File: src/rtl/sys_defs.svh
`ifndef SYS_DEFS_SVH
`define SYS_DEFS_SVH
`define BIN_LEN 8
`endif

File: src/rtl/sc_pkg.sv
// sc_pkg: shared types, constants and helpers for the stochastic bitstream generator.
`include "sys_defs.svh"
package sc_pkg;
   localparam int BIN_LEN = `BIN_LEN;
   localparam int unsigned SEED_DEFAULT = 1;
   typedef enum logic {IDLE, STREAM} sc_gen_state_t;
   function automatic logic is_lockup_seed(input logic [31:0] seed, input int width);
      logic [31:0] mask;
      mask = (width >= 32) ? '1 : (32'd1 << width) - 32'd1;
      return (seed & mask) == mask;
   endfunction
   // Maximal-length tap masks; tap n of the classic tables sits at bit n-1.
   function automatic logic [31:0] lfsr_taps(input int width);
      case (width)
         3:       return 32'h0000_0006;
         4:       return 32'h0000_000C;
         5:       return 32'h0000_0014;
         6:       return 32'h0000_0030;
         7:       return 32'h0000_0060;
         9:       return 32'h0000_0110;
         10:      return 32'h0000_0240;
         11:      return 32'h0000_0500;
         12:      return 32'h0000_0829;
         13:      return 32'h0000_100D;
         14:      return 32'h0000_2015;
         15:      return 32'h0000_6000;
         16:      return 32'h0000_D008;
         default: return 32'h0000_00B8;
      endcase
   endfunction
endpackage

File: src/rtl/lfsr.sv
// LFSR: Fibonacci XNOR shift register of maximal length; all-ones is the lock-up state.
module LFSR #(
   parameter int WIDTH = sc_pkg::BIN_LEN
) (
   input  logic             clock,
   input  logic             enable,
   input  logic             init,
   input  logic [WIDTH-1:0] init_val,
   output logic [WIDTH-1:0] out_val
);
   localparam logic [WIDTH-1:0] TAPS = WIDTH'(sc_pkg::lfsr_taps(WIDTH));
   logic [WIDTH-1:0] state_q, state_d;
   always_comb begin
      state_d = !enable ? state_q : init ? init_val : {state_q[WIDTH-2:0], ~^(state_q & TAPS)};
   end
   always_ff @(posedge clock) begin
      state_q <= state_d;
   end
   assign out_val = state_q;
endmodule

File: src/rtl/sc_bitstream_gen.sv
// sc_bitstream_gen: turns an unsigned operand into a unipolar stochastic bitstream
// by comparing it against a freshly seeded LFSR, counting the ones it emits.
module sc_bitstream_gen #(
   parameter int          BIN_LEN      = sc_pkg::BIN_LEN,
   parameter int unsigned SEED_DEFAULT = sc_pkg::SEED_DEFAULT
) (
   input  logic               clock,
   input  logic               reset_n,
   input  logic               in_valid,
   output logic               in_ready,
   input  logic [BIN_LEN-1:0] in_value,
   input  logic [BIN_LEN-1:0] in_seed,
   input  logic [BIN_LEN-1:0] in_len,
   output logic               out_valid,
   input  logic               out_ready,
   output logic               out_bit,
   output logic               out_last,
   output logic [BIN_LEN-1:0] ones_count
);
   import sc_pkg::*;
   sc_gen_state_t state_q, state_d;
   logic [BIN_LEN-1:0] value_q, value_d, len_q, len_d, count_q, count_d, ones_q, ones_d;
   logic [BIN_LEN-1:0] lfsr_out, init_val;
   logic accept, fire, lfsr_en;
   LFSR #(.WIDTH(BIN_LEN)) u_lfsr (
      .clock    (clock),
      .enable   (lfsr_en),
      .init     (accept),
      .init_val (init_val),
      .out_val  (lfsr_out)
   );
   always_comb begin
      in_ready   = state_q == IDLE;
      out_valid  = state_q == STREAM;
      out_bit    = out_valid && (lfsr_out < value_q);
      out_last   = out_valid && (count_q == len_q - BIN_LEN'(1));
      ones_count = ones_q;
      accept     = in_valid && in_ready;
      fire       = out_valid && out_ready;
      lfsr_en    = accept || fire;
      init_val   = is_lockup_seed(32'(in_seed), BIN_LEN) ? BIN_LEN'(SEED_DEFAULT) : in_seed;
      state_d    = accept ? STREAM : (fire && out_last) ? IDLE : state_q;
      value_d    = accept ? in_value : value_q;
      len_d      = accept ? ((in_len == '0) ? '1 : in_len) : len_q;
      count_d    = accept ? '0 : fire ? count_q + BIN_LEN'(1) : count_q;
      ones_d     = accept ? '0 : fire ? ones_q + BIN_LEN'(out_bit) : ones_q;
   end
   always_ff @(posedge clock or negedge reset_n) begin
      if (!reset_n) begin
         state_q <= IDLE;
         value_q <= '0;
         len_q   <= '0;
         count_q <= '0;
         ones_q  <= '0;
      end else begin
         state_q <= state_d;
         value_q <= value_d;
         len_q   <= len_d;
         count_q <= count_d;
         ones_q  <= ones_d;
      end
   end
endmodule

File: config.mk
export PLATFORM = ihp-sg13g2
export DESIGN_NAME = sc_bitstream_gen
export DESIGN_NICKNAME = d
export VERILOG_FILES = /design/src/rtl/sc_pkg.sv /design/src/rtl/lfsr.sv /design/src/rtl/sc_bitstream_gen.sv
export VERILOG_INCLUDE_DIRS = /design/src /design/src/rtl
export SDC_FILE = /design/constraint.sdc
export NUM_CORES = 1
export LEC_CHECK = 0
export BUFFER_PORTS_ARGS = -buffer_cell sg13g2_buf_4
export CORE_MARGIN = 20
export CORE_UTILIZATION = 50
export CTS_BUF_LIST = sg13g2_buf_16
export DETAILED_ROUTE_END_ITERATION = 10
export PLACE_DENSITY = 0.78
export SLEW_MARGIN = 0
export SYNTH_ARGS = -nofsm -noshare
export SYNTH_HDL_FRONTEND = slang
export SYNTH_HIERARCHICAL = 1
export SYNTH_SLANG_ARGS = --single-unit
export TNS_END_PERCENT = 100
File: constraint.sdc
create_clock -name clock -period 2.05 [get_ports clock]
set_clock_uncertainty 0.1 [all_clocks]
set_input_delay 0.205 -clock clock [delete_from_list [all_inputs] [get_ports clock]]
set_output_delay 0.205 -clock clock [all_outputs]
set_load 0.05 [all_outputs]
=== Word-level counts from Yosys, hierarchy flattened ===
Cells that the tools add are included.

* Logic and storage cells: 32
* Memories: 0
* ROM bits: 0
* Latch bits: 0
* RAM bits: 0
* Output and inout port bits: 12
* Input bits: 28
* Register bits: 41

* Add/sub/neg operators: 3
* Mux-type cells: 9
* Divide/modulo/power cells: 0
* Bitwise gates (word level): 1
* Reductions and logical operators: 10
* Order comparisons: 1
* Eq/ne operators: 2
* Multipliers: 0
* Shifts and indexed selects: 0

{| class="wikitable"
|+ Operators by type and width
! cell !! number
|-
| 8-bit two-way mux || 7
|-
| 8-bit by 1-bit adder with 8-bit output || 1
|-
| 8-bit by 1-bit adder with 8-bit output (second input constant) || 1
|-
| 8-bit == test || 1
|-
| 8-bit == test (second input constant) || 1
|-
| 8-bit logical NOT || 1
|-
| 8-bit < comparator || 1
|-
| 8-bit XNOR reduction || 1
|-
| 8-bit by 1-bit subtractor with 8-bit output (second input constant) || 1
|-
| 1-bit logical AND || 5
|-
| 2-bit nonzero test || 2
|-
| 1-bit two-way mux || 2
|-
| 1-bit logical OR || 1
|-
| 1-bit inverter || 1
|}

=== Logic depth before layout (Yosys ltp) ===
Gate-level depths: netlist of the first run.

* Depth after elaboration: 6
* Mapped depth: 8
* Mapped depth without buffers: 6

=== By module ===
Netlist of the first run, hierarchy kept.

{| class="wikitable"
|+ Modules (own cells, without submodules)
! module !! times used !! seq. area each (µm²) !! cells each !! area each (µm²)
|-
| sc_bitstream_gen || 1 || 1,616.6 || 218 || 3,430.7
|-
| LFSR || 1 || 391.9 || 48 || 800.2
|}

=== Least setup slack after synthesis of the first run ===
No wires, ideal clock.

* Path type: flip-flop to flip-flop
* Start point: reg state_q, in the netlist out_valid
* End point: reg u_lfsr.state_q[4], in the netlist u_lfsr/out_val[4]
* Clock period less this slack: 1.616 ns
* Slack: 0.434 ns
* Data arrival time: 1.393 ns
* Path buffers: 2
* Library setup time: 0.123 ns
* Data required time: 1.827 ns
* Cell stages (with the launch flop): 9
* Cell sequence: dfrbpq_1 -> inv_1 -> nand2_1 -> inv_1 -> buf_1 -> buf_8 -> nor2b_1 -> a21oi_1 -> a21oi_1

* Word-level cells in the longest chain between the ends: 3
* Elaborated cells between the ends (all ways): 5
* Those cells by class: mux (1); bitwise (1); reduce/logical (3)

{| class="wikitable"
|+ Ends and longest elaborated chain
! item !! RTL line !! source
|-
| start, declared || sc_bitstream_gen.sv:21 || <nowiki>sc_gen_state_t state_q, state_d;</nowiki>
|-
| start signal, assigned || sc_bitstream_gen.sv:56 || <nowiki>state_q <= state_d;</nowiki>
|-
| 1-bit inverter (*) || sc_bitstream_gen.sv:33 || <nowiki>in_ready = state_q == IDLE;</nowiki>
|-
| net in_ready || sc_bitstream_gen.sv:10 || <nowiki>output logic in_ready,</nowiki>
|-
| 1-bit logical AND (*) || sc_bitstream_gen.sv:38 || <nowiki>accept = in_valid && in_ready;</nowiki>
|-
| net accept || sc_bitstream_gen.sv:24 || <nowiki>logic accept, fire, lfsr_en;</nowiki>
|-
| 8-bit two-way mux / 1-bit logical OR (equally long branches) || lfsr.sv:14, sc_bitstream_gen.sv:40 ||
|-
| end signal, assigned || lfsr.sv:17 || <nowiki>state_q <= state_d;</nowiki>
|-
| end, declared || lfsr.sv:12 || <nowiki>logic [WIDTH-1:0] state_q, state_d;</nowiki>
|}

Mark *: on every way through the listed nets, which the timed path passes. The rest lies on a longest branch.
A chain may end at the register's enable or synchronous reset.

=== Worst setup path after layout of the first run ===
* Start point: reg len_q[1]
* End point: out out_last

* Word-level cells in the longest chain between the ends: 3

{| class="wikitable"
|+ Ends and longest elaborated chain
! item !! RTL line !! source
|-
| start, declared || sc_bitstream_gen.sv:22 || <nowiki>logic [BIN_LEN-1:0] value_q, value_d, len_q, len_d, count_q, count_d, ones_q, ones_d;</nowiki>
|-
| start signal, assigned || sc_bitstream_gen.sv:58 || <nowiki>len_q <= len_d;</nowiki>
|-
| 8-bit by 1-bit subtractor with 8-bit output || sc_bitstream_gen.sv:36 || <nowiki>out_last = out_valid && (count_q == len_q - BIN_LEN'(1));</nowiki>
|-
| 8-bit == test || sc_bitstream_gen.sv:36 ||
|-
| 1-bit logical AND || sc_bitstream_gen.sv:36 ||
|-
| end, declared || sc_bitstream_gen.sv:17 || <nowiki>output logic out_last,</nowiki>
|}

No other way between the ends.

==> flow_results.xml, run 1 <==
<?xml version="1.0" encoding="UTF-8"?>
<metrics>
  <group name="clocking">
    <metric name="postCtsResizedCells" unit="">0</metric>
    <metric name="cts-root-buf" unit="">buf_16</metric>
    <metric name="path_clk_slew" unit="ns">0.02</metric>
    <metric name="worst_skew_late_latency" unit="ns">0.16</metric>
    <metric name="numClockSinks" unit="">41</metric>
    <metric name="clock_buffers_created_by_tritoncts" unit="">9</metric>
    <metric name="cts_setup_buffers" unit="">0</metric>
    <metric name="tritoncts" unit="">done</metric>
    <metric name="clock_tree.buffer_depth" unit="">2</metric>
    <metric name="postCtsHoldBufs" unit="">0</metric>
    <metric name="cts-htree-levels" unit="">3</metric>
  </group>
  <group name="status">
    <metric name="status" unit="">complete, no violations</metric>
  </group>
  <group name="floorplanning">
    <metric name="start_util" unit="">0.5308</metric>
    <metric name="ios" unit="">40</metric>
    <metric name="floorplan.tapcells" unit="">0</metric>
    <metric name="design.core.area" unit="µm²">7971</metric>
    <metric name="rows" unit="">23</metric>
    <metric name="die_x" unit="µm">132.0</metric>
    <metric name="die_h" unit="µm">132.0</metric>
    <metric name="design.die.area" unit="µm²">17420</metric>
  </group>
  <group name="setup_path">
    <metric name="worstPathMaxFanout" unit="">5</metric>
    <metric name="library_cell_contributing_the_largest_single_delay_on_the_critical_path" unit="">or4_1</metric>
    <metric name="crit_buf_inv" unit="">1</metric>
    <metric name="cp_arrival" unit="ns">1.44</metric>
    <metric name="criticalPathCategory" unit="">reg -&gt; out</metric>
    <metric name="startpoint_type" unit="">flop</metric>
    <metric name="critical_path_required" unit="ns">1.75</metric>
    <metric name="cp-end-kind" unit="">output pin</metric>
    <metric name="worstPathCellList" unit="">or4_1, nor3_2, xnor2_1, nand3_1, a221oi_1, and2_1, buf_4</metric>
    <metric name="slowest_delay" unit="ns">0.28</metric>
    <metric name="cpLargestDelayFamily" unit="">simple AND/OR/NAND/NOR gates</metric>
  </group>
  <group name="layout">
    <metric name="num_antenna_cells" unit="">0</metric>
    <metric name="nFillCells" unit="">405</metric>
    <metric name="final_core_utilization" unit="">0.6638</metric>
    <metric name="layout_commonest_cell" unit="">dfrbpq_1</metric>
    <metric name="area.growth.synth_to_final" unit="%">25.04</metric>
    <metric name="finalInstanceArea" unit="µm²">5291</metric>
    <metric name="mostFrequentLayoutCells" unit="">dfrbpq_1 (41), buf_4 (39), inv_1 (35)</metric>
    <metric name="finish.net_count" unit="">360</metric>
    <metric name="instances_no_fill" unit="">337</metric>
    <metric name="layout-drive-gt1-share" unit="">0.1662</metric>
  </group>
  <group name="logic_synthesis">
    <metric name="synthesis.instances" unit="">266</metric>
    <metric name="seq_area_frac_synth" unit="">0.4747</metric>
    <metric name="synth_cell_area" unit="µm²">4231</metric>
    <metric name="ys_seq_elements" unit="">41</metric>
    <metric name="postSynth.topFlopCell" unit="">dfrbpq_1</metric>
    <metric name="syn-mean-instance-area" unit="µm²">15.91</metric>
    <metric name="yosys.cell_types.count" unit="">33</metric>
    <metric name="yosys_warnings" unit="">4</metric>
  </group>
  <group name="placement">
    <metric name="io_buffers" unit="">39</metric>
    <metric name="placedInstanceArea" unit="µm²">4844</metric>
    <metric name="finalWeightedCongestion" unit="">0.5233</metric>
    <metric name="detailed_place_hpwl" unit="mm">6.173</metric>
    <metric name="dpl.cell_count" unit="">321</metric>
    <metric name="detailedPlace.worstSlack" unit="ns">0.4120</metric>
  </group>
  <group name="timing">
    <metric name="worst_hold_slack" unit="ns">0.1101</metric>
    <metric name="grt_setup_unrepaired" unit="">no</metric>
    <metric name="worst_slew_pin_slew" unit="ns">0.5024</metric>
    <metric name="finalCriticalPeriod" unit="ns">1.744</metric>
    <metric name="final.setup.worst_slack" unit="ns">0.3057</metric>
    <metric name="max_slew_margin" unit="">0.7996</metric>
    <metric name="max_freq" unit="MHz">573.3</metric>
    <metric name="finalHoldViolations" unit="">0</metric>
    <metric name="finalSetupTns" unit="ns">0</metric>
    <metric name="timing_max_transition_violations_final" unit="">0</metric>
    <metric name="drv_fanout" unit="">0</metric>
    <metric name="post-route-period-util" unit="">0.8509</metric>
    <metric name="report.final.setup_viol" unit="">0</metric>
  </group>
  <group name="detailed_routing">
    <metric name="drt-initial-drc-count" unit="">82</metric>
    <metric name="drc" unit="">0</metric>
    <metric name="viasPerCell" unit="">5.929</metric>
    <metric name="drtPass1Iterations" unit="">4</metric>
    <metric name="num_vias" unit="">1998</metric>
    <metric name="postRouteWirelength" unit="mm">7.823</metric>
    <metric name="avgRoutedWirePerCell" unit="µm">23.21</metric>
    <metric name="ant_nets" unit="">0</metric>
  </group>
  <group name="grt">
    <metric name="grt_pass1_vias" unit="">2107</metric>
    <metric name="total_grt_usage" unit="">0.06620</metric>
    <metric name="grt_start_max_net_pins" unit="">9</metric>
    <metric name="leftover_overflow_at_the_end_of_global_routing" unit="">0</metric>
    <metric name="antenna_found_initial" unit="">0</metric>
    <metric name="first_pass_grt_wire_length" unit="mm">13.00</metric>
  </group>
  <group name="worst_hold_path">
    <metric name="worstHoldPathType" unit="">in -&gt; reg</metric>
  </group>
  <group name="power_and_ir_drop">
    <metric name="p_leak" unit="nW">206.1</metric>
    <metric name="cellPowerDensity" unit="nW/µm²">542.1</metric>
    <metric name="peakVddDrop" unit="mV">5.930</metric>
    <metric name="power" unit="mW">2.868</metric>
  </group>
  <group name="flow_run">
    <metric name="max-cap-violations" unit="">0</metric>
  </group>
</metrics>
-- registers in the layout (all words and copies together) (netlist names) --
register,flops
out_valid,1
ones_count,8
count_q,8
value_q,8
len_q,8
u_lfsr/out_val,8
-- path summary, 6_finish.rpt --
check | start | endpoint | slack [ns] | cells past startpoint
max reg2reg | u_lfsr/out_val[1] | ones_count[7] | 0.41 | 7
min reg2reg | len_q[7] | len_q[7] | 0.21 | 2
min | in_value[7] | value_q[7] | 0.11 | 3
max | len_q[1] | out_last | 0.31 | 7
max in group asynchronous | reset_n | ones_count[7] | 1.18 | 3
min in group asynchronous | reset_n | count_q[5] | 0.15 | 1
-- cell type report --
cell class / instances / area (µm²) / share of cell area
clock buffers: 9 / 408.2 / 0.07716
clock inverters: 7 / 38.10 / 0.007202
inverters: 28 / 152.4 / 0.02881
multi-input cells: 187 / 1929 / 0.3645
flip-flops and latches: 41 / 2009 / 0.3796
tie cells: 8 / 58.06 / 0.01097
repair buffers: 57 / 696.7 / 0.1317
-- worst min-delay path, cell delays in order --
cell	delay, ns
buf_4	0.06
nand2_1	0.03
o21ai_1	0.04
-- per-layer routing --
metal | wire length, µm | track usage
Metal2 | 4241 | 0.1709
Metal5 | 0 | 0
Metal3 | 3486 | 0.1026
Metal4 | 95 | 0
-- cell families (layout without fill, tap and decap cells) --
logic type	count (synthesis)	in the layout	synth area share
xor gates and xnor gates	16	16	0.05489
other	1	8	0.001715
DFF	41	41	0.4747
buffers and inverters	37	101	0.06776
AOI/OAI and AO/OA	49	49	0.1149
muxes	10	10	0.04331
and+or+nand+nor	112	112	0.2427
-- power breakdown --
group | total (mW) | switching (mW) | internal, mW
sequential | 1.41 | 0.123 | 1.28
combinational | 0.552 | 0.291 | 0.260
clock | 0.910 | 0.262 | 0.647
-- cells in the mapped netlist (2+ instances only) --
master | n | area (µm²)
dfrbpq_1 | 41 | 2009
inv_1 | 28 | 152.4
nor2_1 | 23 | 166.9
nor2b_1 | 21 | 190.5
a21oi_1 | 19 | 172.4
nand2_1 | 18 | 130.6
o21ai_1 | 17 | 154.2
nand3_1 | 13 | 117.9
xnor2_1 | 10 | 145.2
mux2_1 | 9 | 163.3
a22oi_1 | 8 | 86.79
nand4_1 | 8 | 87.09
nand2b_1 | 6 | 54.43
xor2_1 | 6 | 87.09
a221oi_1 | 4 | 58.06
and2_1 | 4 | 36.29
buf_8 | 4 | 94.35
nor3_1 | 4 | 36.29
buf_1 | 3 | 21.77
or3_2 | 3 | 43.55
and3_1 | 2 | 25.40
and4_1 | 2 | 29.03
buf_2 | 2 | 18.14
or4_1 | 2 | 29.03
Note: power is estimated with default switching activity, not from simulation.
==> run 2, diff against run 1 <==
--- a/config.mk
+++ b/config.mk
@@ -8,10 +8,12 @@
 export LEC_CHECK = 0
 export BUFFER_PORTS_ARGS = -buffer_cell sg13g2_buf_4
 export CORE_MARGIN = 20
-export CORE_UTILIZATION = 50
+export CORE_UTILIZATION = 55
 export CTS_BUF_LIST = sg13g2_buf_16
+export CTS_CLUSTER_SIZE = 8
 export DETAILED_ROUTE_END_ITERATION = 10
-export PLACE_DENSITY = 0.78
+export GPL_TIMING_DRIVEN = 1
+export PLACE_DENSITY = 0.84
 export SLEW_MARGIN = 0
 export SYNTH_ARGS = -nofsm -noshare
 export SYNTH_HDL_FRONTEND = slang
==> run 2 against run 1 <==
Final area is 0.14% lower. Register-to-register slack worse by 0.04 ns. Worst hold slack worse by 0.0026 ns. Power is 0.49% lower. Via count hardly changed. Critical endpoint unchanged.
==> flow_results.xml, run 2 (synthesis gave the netlist of run 1 again) <==
<?xml version="1.0" encoding="UTF-8"?>
<metrics>
  <group name="setup_path">
    <metric name="slowest_delay" unit="ns">0.28</metric>
    <metric name="cpLargestDelayFamily" unit="">simple AND/OR/NAND/NOR gates</metric>
    <metric name="library_cell_contributing_the_largest_single_delay_on_the_critical_path" unit="">or4_1</metric>
    <metric name="crit_buf_inv" unit="">1</metric>
    <metric name="reg2reg_to" unit="">ones_count[7]</metric>
    <metric name="worstPathMaxFanout" unit="">5</metric>
    <metric name="worst-r2r-setup-slack" unit="ns">0.37</metric>
    <metric name="cp_arrival" unit="ns">1.46</metric>
    <metric name="worstPathCellList" unit="">or4_1, nor3_2, xnor2_1, nand3_1, a221oi_1, and2_1, buf_4</metric>
    <metric name="critical_path_required" unit="ns">1.75</metric>
    <metric name="startpoint_type" unit="">flop</metric>
    <metric name="worst_r2r_path_depth" unit="">7</metric>
    <metric name="criticalPathCategory" unit="">reg -&gt; out</metric>
    <metric name="cp-end-kind" unit="">output pin</metric>
    <metric name="regToRegStartpoint" unit="">u_lfsr/out_val[1]</metric>
  </group>
  <group name="timing">
    <metric name="drv_fanout" unit="">0</metric>
    <metric name="finalHoldViolations" unit="">0</metric>
    <metric name="finalCriticalPeriod" unit="ns">1.763</metric>
    <metric name="final.setup.worst_slack" unit="ns">0.2872</metric>
    <metric name="max_freq" unit="MHz">567.3</metric>
    <metric name="grt_setup_unrepaired" unit="">no</metric>
    <metric name="finalSetupTns" unit="ns">0</metric>
    <metric name="post-route-period-util" unit="">0.8599</metric>
    <metric name="worst_slew_pin_slew" unit="ns">0.5334</metric>
    <metric name="max_slew_margin" unit="">0.7873</metric>
    <metric name="report.final.setup_viol" unit="">0</metric>
    <metric name="worst_hold_slack" unit="ns">0.1075</metric>
    <metric name="timing_max_transition_violations_final" unit="">0</metric>
  </group>
  <group name="floorplanning">
    <metric name="die_x" unit="µm">127.7</metric>
    <metric name="design.die.area" unit="µm²">16310</metric>
    <metric name="die_h" unit="µm">127.7</metric>
    <metric name="rows" unit="">22</metric>
    <metric name="floorplan.tapcells" unit="">0</metric>
    <metric name="design.core.area" unit="µm²">7265</metric>
    <metric name="ios" unit="">40</metric>
    <metric name="start_util" unit="">0.5824</metric>
  </group>
  <group name="grt">
    <metric name="grt_start_max_net_pins" unit="">9</metric>
    <metric name="leftover_overflow_at_the_end_of_global_routing" unit="">0</metric>
    <metric name="antenna_found_initial" unit="">0</metric>
    <metric name="first_pass_grt_wire_length" unit="mm">12.22</metric>
    <metric name="grt_pass1_vias" unit="">2004</metric>
    <metric name="total_grt_usage" unit="">0.06731</metric>
  </group>
  <group name="power_and_ir_drop">
    <metric name="p_leak" unit="nW">158.9</metric>
    <metric name="power" unit="mW">2.854</metric>
    <metric name="peakVddDrop" unit="mV">2.950</metric>
    <metric name="cellPowerDensity" unit="nW/µm²">540.3</metric>
  </group>
  <group name="worst_hold_path">
    <metric name="min-delay-start" unit="">in_value[3]</metric>
    <metric name="hold-path-endpoint" unit="">value_q[3]</metric>
    <metric name="whs_path_depth" unit="">3</metric>
    <metric name="worstHoldPathType" unit="">in -&gt; reg</metric>
  </group>
  <group name="clocking">
    <metric name="clock_buffers_created_by_tritoncts" unit="">9</metric>
    <metric name="clock_tree.buffer_depth" unit="">2</metric>
    <metric name="cts-root-buf" unit="">buf_16</metric>
    <metric name="tritoncts" unit="">done</metric>
    <metric name="cts-htree-levels" unit="">3</metric>
    <metric name="worst_skew_late_latency" unit="ns">0.16</metric>
    <metric name="cts_setup_buffers" unit="">0</metric>
    <metric name="postCtsHoldBufs" unit="">0</metric>
    <metric name="path_clk_slew" unit="ns">0.02</metric>
    <metric name="numClockSinks" unit="">41</metric>
    <metric name="postCtsResizedCells" unit="">0</metric>
  </group>
  <group name="detailed_routing">
    <metric name="postRouteWirelength" unit="mm">7.602</metric>
    <metric name="avgRoutedWirePerCell" unit="µm">22.63</metric>
    <metric name="ant_nets" unit="">0</metric>
    <metric name="viasPerCell" unit="">5.949</metric>
    <metric name="drt-initial-drc-count" unit="">94</metric>
    <metric name="num_vias" unit="">1999</metric>
    <metric name="drc" unit="">0</metric>
    <metric name="drtPass1Iterations" unit="">4</metric>
  </group>
  <group name="layout">
    <metric name="seqCellArea" unit="µm²">2009</metric>
    <metric name="area.growth.synth_to_final" unit="%">24.87</metric>
    <metric name="num_antenna_cells" unit="">0</metric>
    <metric name="finish.net_count" unit="">359</metric>
    <metric name="mostFrequentLayoutCells" unit="">dfrbpq_1 (41), buf_4 (39), inv_1 (35)</metric>
    <metric name="layout-drive-gt1-share" unit="">0.1667</metric>
    <metric name="multiInputGateArea" unit="µm²">1929</metric>
    <metric name="nFillCells" unit="">347</metric>
    <metric name="layout_commonest_cell" unit="">dfrbpq_1</metric>
  </group>
  <group name="placement">
    <metric name="detailed_place_hpwl" unit="mm">5.982</metric>
    <metric name="detailedPlace.worstSlack" unit="ns">0.3897</metric>
    <metric name="io_buffers" unit="">39</metric>
    <metric name="finalWeightedCongestion" unit="">0.5392</metric>
  </group>
  <group name="flow_run">
    <metric name="max-cap-violations" unit="">0</metric>
  </group>
  <group name="status">
    <metric name="status" unit="">complete, no violations</metric>
  </group>
</metrics>
-- run 2: how the worst max path moves through the flow --
stage | startpoint | to | cells past startpoint
after global placement | u_lfsr/out_val[1] | ones_count[7] | 7
after floorplan | out_valid | u_lfsr/out_val[4] | 8
after global routing | len_q[1] | out_last | 7
after CTS | len_q[1] | out_last | 7
final | len_q[1] | out_last | 7
after detailed placement | value_q[1] | ones_count[7] | 7
-- run 2: metrics by stage --
step | instances | area [µm²] | utilization
floorplan | 273 | 4282 | -
detailed placement | 320 | 4837 | 0.6658
finish | 336 | 5284 | 0.7273
CTS | 336 | 5284 | 0.7273
global placement | 320 | 4837 | 0.6658
global route | 336 | 5284 | 0.7273
-- run 2: metal layers --
| metal | share of wire | global-route usage | wire, µm | vias to the layer above |
|---|---|---|---|---|
| Metal5 | 0.00039 | 0 | 3 | - |
| Metal4 | 0.012 | 0 | 90 | 2 |
| Metal3 | 0.43 | 0.1033 | 3274 | 28 |
| Metal2 | 0.56 | 0.1748 | 4233 | 904 |
| Metal1 | - | - | - | 1065 |
-- run 2: power breakdown --
group          switching [mW]  internal [mW]
Sequential              0.119           1.28
Combinational           0.286          0.259
Clock                   0.259          0.647
-- run 2: cell type report --
class | instances | share of cell area
clock buffer | 9 | 0.07727
clock inverter | 7 | 0.007212
tie | 8 | 0.01099
timing repair buffer | 56 | 0.1305
multi-input combinational | 187 | 0.3650
sequential | 41 | 0.3802
inverter | 28 | 0.02885
-- run 2: tightest hold or removal path, cell delays in order --
cell	delay [ns]
buf_4	0.06
nand2_1	0.03
o21ai_1	0.04
==> run 3, diff against run 2 <==
--- a/config.mk
+++ b/config.mk
@@ -6,17 +6,15 @@
 export SDC_FILE = /design/constraint.sdc
 export NUM_CORES = 1
 export LEC_CHECK = 0
-export BUFFER_PORTS_ARGS = -buffer_cell sg13g2_buf_4
-export CORE_MARGIN = 20
 export CORE_UTILIZATION = 55
 export CTS_BUF_LIST = sg13g2_buf_16
 export CTS_CLUSTER_SIZE = 8
 export DETAILED_ROUTE_END_ITERATION = 10
+export DONT_BUFFER_PORTS = 1
 export GPL_TIMING_DRIVEN = 1
-export PLACE_DENSITY = 0.84
+export PLACE_DENSITY = 0.78
 export SLEW_MARGIN = 0
 export SYNTH_ARGS = -nofsm -noshare
 export SYNTH_HDL_FRONTEND = slang
-export SYNTH_HIERARCHICAL = 1
 export SYNTH_SLANG_ARGS = --single-unit
 export TNS_END_PERCENT = 100
==> run 3 against run 2 <==
Wire length fell by 13%. Worst setup slack lost 0.0037 ns. Largest power group unchanged. Critical endpoint unchanged. Largest cell class unchanged. Combinational power decreased by 53%. Synthesized cell count decreased by 8.6%. Cell count shrank 20%. Highest routed layer is now Metal4.
==> flow_results.xml, run 3 <==
<?xml version="1.0" encoding="UTF-8"?>
<metrics>
  <group name="power_and_ir_drop">
    <metric name="pwr-share-comb" unit="">0.100</metric>
    <metric name="p_leak" unit="nW">186.4</metric>
    <metric name="seqPwrFrac" unit="">0.544</metric>
    <metric name="power_switching" unit="mW">0.5260</metric>
    <metric name="peakVddDrop" unit="mV">5.582</metric>
    <metric name="clockPowerShare" unit="">0.356</metric>
    <metric name="internal_power" unit="mW">2.026</metric>
    <metric name="cellPowerDensity" unit="nW/µm²">560.4</metric>
    <metric name="switching_share" unit="">0.2061</metric>
  </group>
  <group name="logic_synthesis">
    <metric name="synth_xor_area_frac" unit="">0.05384</metric>
    <metric name="yosys.cell_types.count" unit="">34</metric>
    <metric name="synthesis.instances" unit="">243</metric>
    <metric name="postSynth.topFlopCell" unit="">dfrbpq_1</metric>
    <metric name="synth_comb_area_leader" unit="">simple AND/OR/NAND/NOR gates</metric>
    <metric name="synth_top_cell_by_area" unit="">dfrbpq_1</metric>
    <metric name="synth_common_cells" unit="">dfrbpq_1 (41), inv_1 (28), nand2_1 (20), nor2_1 (17), o21ai_1 (15)</metric>
    <metric name="synth_top_cell_area_share" unit="">0.4967</metric>
    <metric name="synthTopCellsByArea" unit="">dfrbpq_1 (50%), mux2_1 (5.8%), xnor2_1 (3.9%)</metric>
    <metric name="yosys_warnings" unit="">1</metric>
    <metric name="synth.area.mux_share" unit="">0.06326</metric>
    <metric name="syn-mean-instance-area" unit="µm²">16.64</metric>
    <metric name="post_synth_and_or_nand_nor_area_fraction" unit="">0.1938</metric>
    <metric name="synth_most_common_cell" unit="">dfrbpq_1</metric>
    <metric name="seq_area_frac_synth" unit="">0.4967</metric>
    <metric name="synth_cell_area" unit="µm²">4044</metric>
    <metric name="synth_compound_gate_area_share" unit="">0.1336</metric>
    <metric name="ys_seq_elements" unit="">41</metric>
  </group>
  <group name="floorplanning">
    <metric name="die_x" unit="µm">120.8</metric>
    <metric name="design.die.area" unit="µm²">14580</metric>
    <metric name="start_util" unit="">0.5692</metric>
    <metric name="design.core.area" unit="µm²">7105</metric>
    <metric name="die_h" unit="µm">120.8</metric>
    <metric name="ios" unit="">40</metric>
    <metric name="floorplan.tapcells" unit="">0</metric>
    <metric name="rows" unit="">22</metric>
  </group>
  <group name="layout">
    <metric name="area.growth.synth_to_final" unit="%">12.61</metric>
    <metric name="num_antenna_cells" unit="">0</metric>
    <metric name="layout_commonest_cell" unit="">dfrbpq_1</metric>
    <metric name="finish.net_count" unit="">292</metric>
    <metric name="finalInstanceArea" unit="µm²">4554</metric>
    <metric name="layout-drive-gt1-share" unit="">0.05576</metric>
    <metric name="multiInputGateArea" unit="µm²">1798</metric>
    <metric name="nFillCells" unit="">359</metric>
    <metric name="mostFrequentLayoutCells" unit="">dfrbpq_1 (41), inv_1 (35), nand2_1 (20)</metric>
    <metric name="seqCellArea" unit="µm²">2009</metric>
  </group>
  <group name="clocking">
    <metric name="postCtsHoldBufs" unit="">0</metric>
    <metric name="worst_skew_late_latency" unit="ns">0.16</metric>
    <metric name="cts_setup_buffers" unit="">0</metric>
    <metric name="postCtsResizedCells" unit="">0</metric>
    <metric name="clock_tree.buffer_depth" unit="">2</metric>
    <metric name="numClockSinks" unit="">41</metric>
    <metric name="cts-htree-levels" unit="">3</metric>
    <metric name="path_clk_slew" unit="ns">0.02</metric>
    <metric name="cts-root-buf" unit="">buf_16</metric>
    <metric name="clock_buffers_created_by_tritoncts" unit="">9</metric>
    <metric name="tritoncts" unit="">done</metric>
  </group>
  <group name="timing">
    <metric name="timing_max_transition_violations_final" unit="">0</metric>
    <metric name="grt_setup_unrepaired" unit="">no</metric>
    <metric name="worst_slew_pin_slew" unit="ns">0.3994</metric>
    <metric name="finalCriticalPeriod" unit="ns">1.766</metric>
    <metric name="finalHoldViolations" unit="">0</metric>
    <metric name="max_freq" unit="MHz">566.1</metric>
    <metric name="finalSetupTns" unit="ns">0</metric>
    <metric name="report.final.setup_viol" unit="">0</metric>
    <metric name="max_slew_margin" unit="">0.8407</metric>
    <metric name="drv_fanout" unit="">0</metric>
    <metric name="post-route-period-util" unit="">0.8617</metric>
  </group>
  <group name="setup_path">
    <metric name="crit_buf_inv" unit="">0</metric>
    <metric name="critical_path_required" unit="ns">1.75</metric>
    <metric name="criticalPathCategory" unit="">reg -&gt; out</metric>
    <metric name="cp_arrival" unit="ns">1.46</metric>
    <metric name="cpLargestDelayFamily" unit="">simple AND/OR/NAND/NOR gates</metric>
    <metric name="cp-startpoint" unit="">len_q[1]</metric>
    <metric name="worstPathCellList" unit="">or4_1, nor3_2, xnor2_1, nand3b_1, a221oi_1, and2_1</metric>
    <metric name="worst-r2r-setup-slack" unit="ns">0.50</metric>
    <metric name="worstPathMaxFanout" unit="">5</metric>
    <metric name="library_cell_contributing_the_largest_single_delay_on_the_critical_path" unit="">or4_1</metric>
    <metric name="regToRegStartpoint" unit="">value_q[4]</metric>
    <metric name="startpoint_type" unit="">flop</metric>
    <metric name="slowest_delay" unit="ns">0.29</metric>
    <metric name="cp-end-kind" unit="">output pin</metric>
  </group>
  <group name="status">
    <metric name="status" unit="">complete, no violations</metric>
  </group>
  <group name="grt">
    <metric name="leftover_overflow_at_the_end_of_global_routing" unit="">0</metric>
    <metric name="first_pass_grt_wire_length" unit="mm">10.65</metric>
    <metric name="antenna_found_initial" unit="">0</metric>
    <metric name="grt_start_max_net_pins" unit="">34</metric>
    <metric name="total_grt_usage" unit="">0.06689</metric>
    <metric name="grt_pass1_vias" unit="">1700</metric>
  </group>
  <group name="detailed_routing">
    <metric name="drc" unit="">0</metric>
    <metric name="num_vias" unit="">1669</metric>
    <metric name="ant_nets" unit="">0</metric>
    <metric name="avgRoutedWirePerCell" unit="µm">24.59</metric>
    <metric name="drtPass1Iterations" unit="">4</metric>
    <metric name="drt-initial-drc-count" unit="">77</metric>
    <metric name="postRouteWirelength" unit="mm">6.616</metric>
    <metric name="viasPerCell" unit="">6.204</metric>
  </group>
  <group name="placement">
    <metric name="finalWeightedCongestion" unit="">0.4720</metric>
    <metric name="detailed_place_hpwl" unit="mm">5.058</metric>
    <metric name="io_buffers" unit="">0</metric>
    <metric name="placedInstanceArea" unit="µm²">4108</metric>
  </group>
  <group name="worst_hold_path">
    <metric name="worstHoldPathType" unit="">in -&gt; async</metric>
  </group>
  <group name="flow_run">
    <metric name="max-cap-violations" unit="">0</metric>
  </group>
</metrics>
## run 3: cell count changes in the layout (fill, tap and decap cells not counted), sizes merged, moves of 3 or more
cell / previous run / this run
a21o: 0 / 7
a21oi: 20 / 10
a221oi: 4 / 8
and2: 4 / 10
buf: 65 / 19
mux2: 10 / 14
nand3: 13 / 5
nand4: 8 / 5
nor2: 23 / 17
nor2b: 21 / 4
## run 3: final cells by class
class	count	area share
tie	8	0.01275
multi-input combinational	165	0.3948
clock buffer	9	0.08964
timing repair buffer	10	0.01594
sequential	41	0.4410
clock inverter	7	0.008367
inverter	29	0.03745
## run 3: cell families after synthesis
| group | after synthesis |
|---|---|
| multiplexers | 14 |
| flip-flops | 41 |
| AND/OR/NAND/NOR | 86 |
| buffers and inverters | 36 |
| XOR/XNOR | 15 |
| other | 1 |
| AO/OA/AOI/OAI | 50 |
## run 3: worst paths after layout
path	endpoint	depth (start not counted)
min in group clock	value_q[0]	2
min reg2reg	value_q[0]	2
min	ones_count[3]	0
max	out_last	6
max reg2reg	ones_count[0]	7
max in group asynchronous	count_q[0]	0
## run 3: power groups by stage
| stage | Combinational (mW) | Sequential (mW) | Clock (mW) |
|---|---|---|---|
| 6_report | 0.255 | 1.39 | 0.908 |
| 5_1_grt | 0.290 | 1.41 | 0.951 |
| 4_1_cts | 0.254 | 1.39 | 0.920 |
| 3_5_place_dp | 0.250 | 1.40 | 0 |
| 3_3_place_gp | 0.244 | 1.39 | 0 |
| 2_1_floorplan | 0.221 | 1.36 | 0 |
## run 3: metal layers
metal	vias up	track usage	routed length, µm
Metal5	-	0	0
Metal4	0	0.0006542	107
Metal3	26	0.09594	2530
Metal2	744	0.1812	3979
Metal1	899	-	-
## run 3: metrics by stage
step                      total power, mW  cells  utilization  hold WS (ns)  setup slack, ns
after global placement              1.637    253       0.5781        0.1984           0.4862
final                               2.552    269       0.6410       0.04383           0.2836
after global routing                2.646    269       0.6410       0.03447           0.1678
after CTS                           2.564    269       0.6410       0.03753           0.2606
after floorplan                     1.584    250            -        0.1814           0.5725
after detailed placement            1.646    253       0.5781        0.2017           0.4395
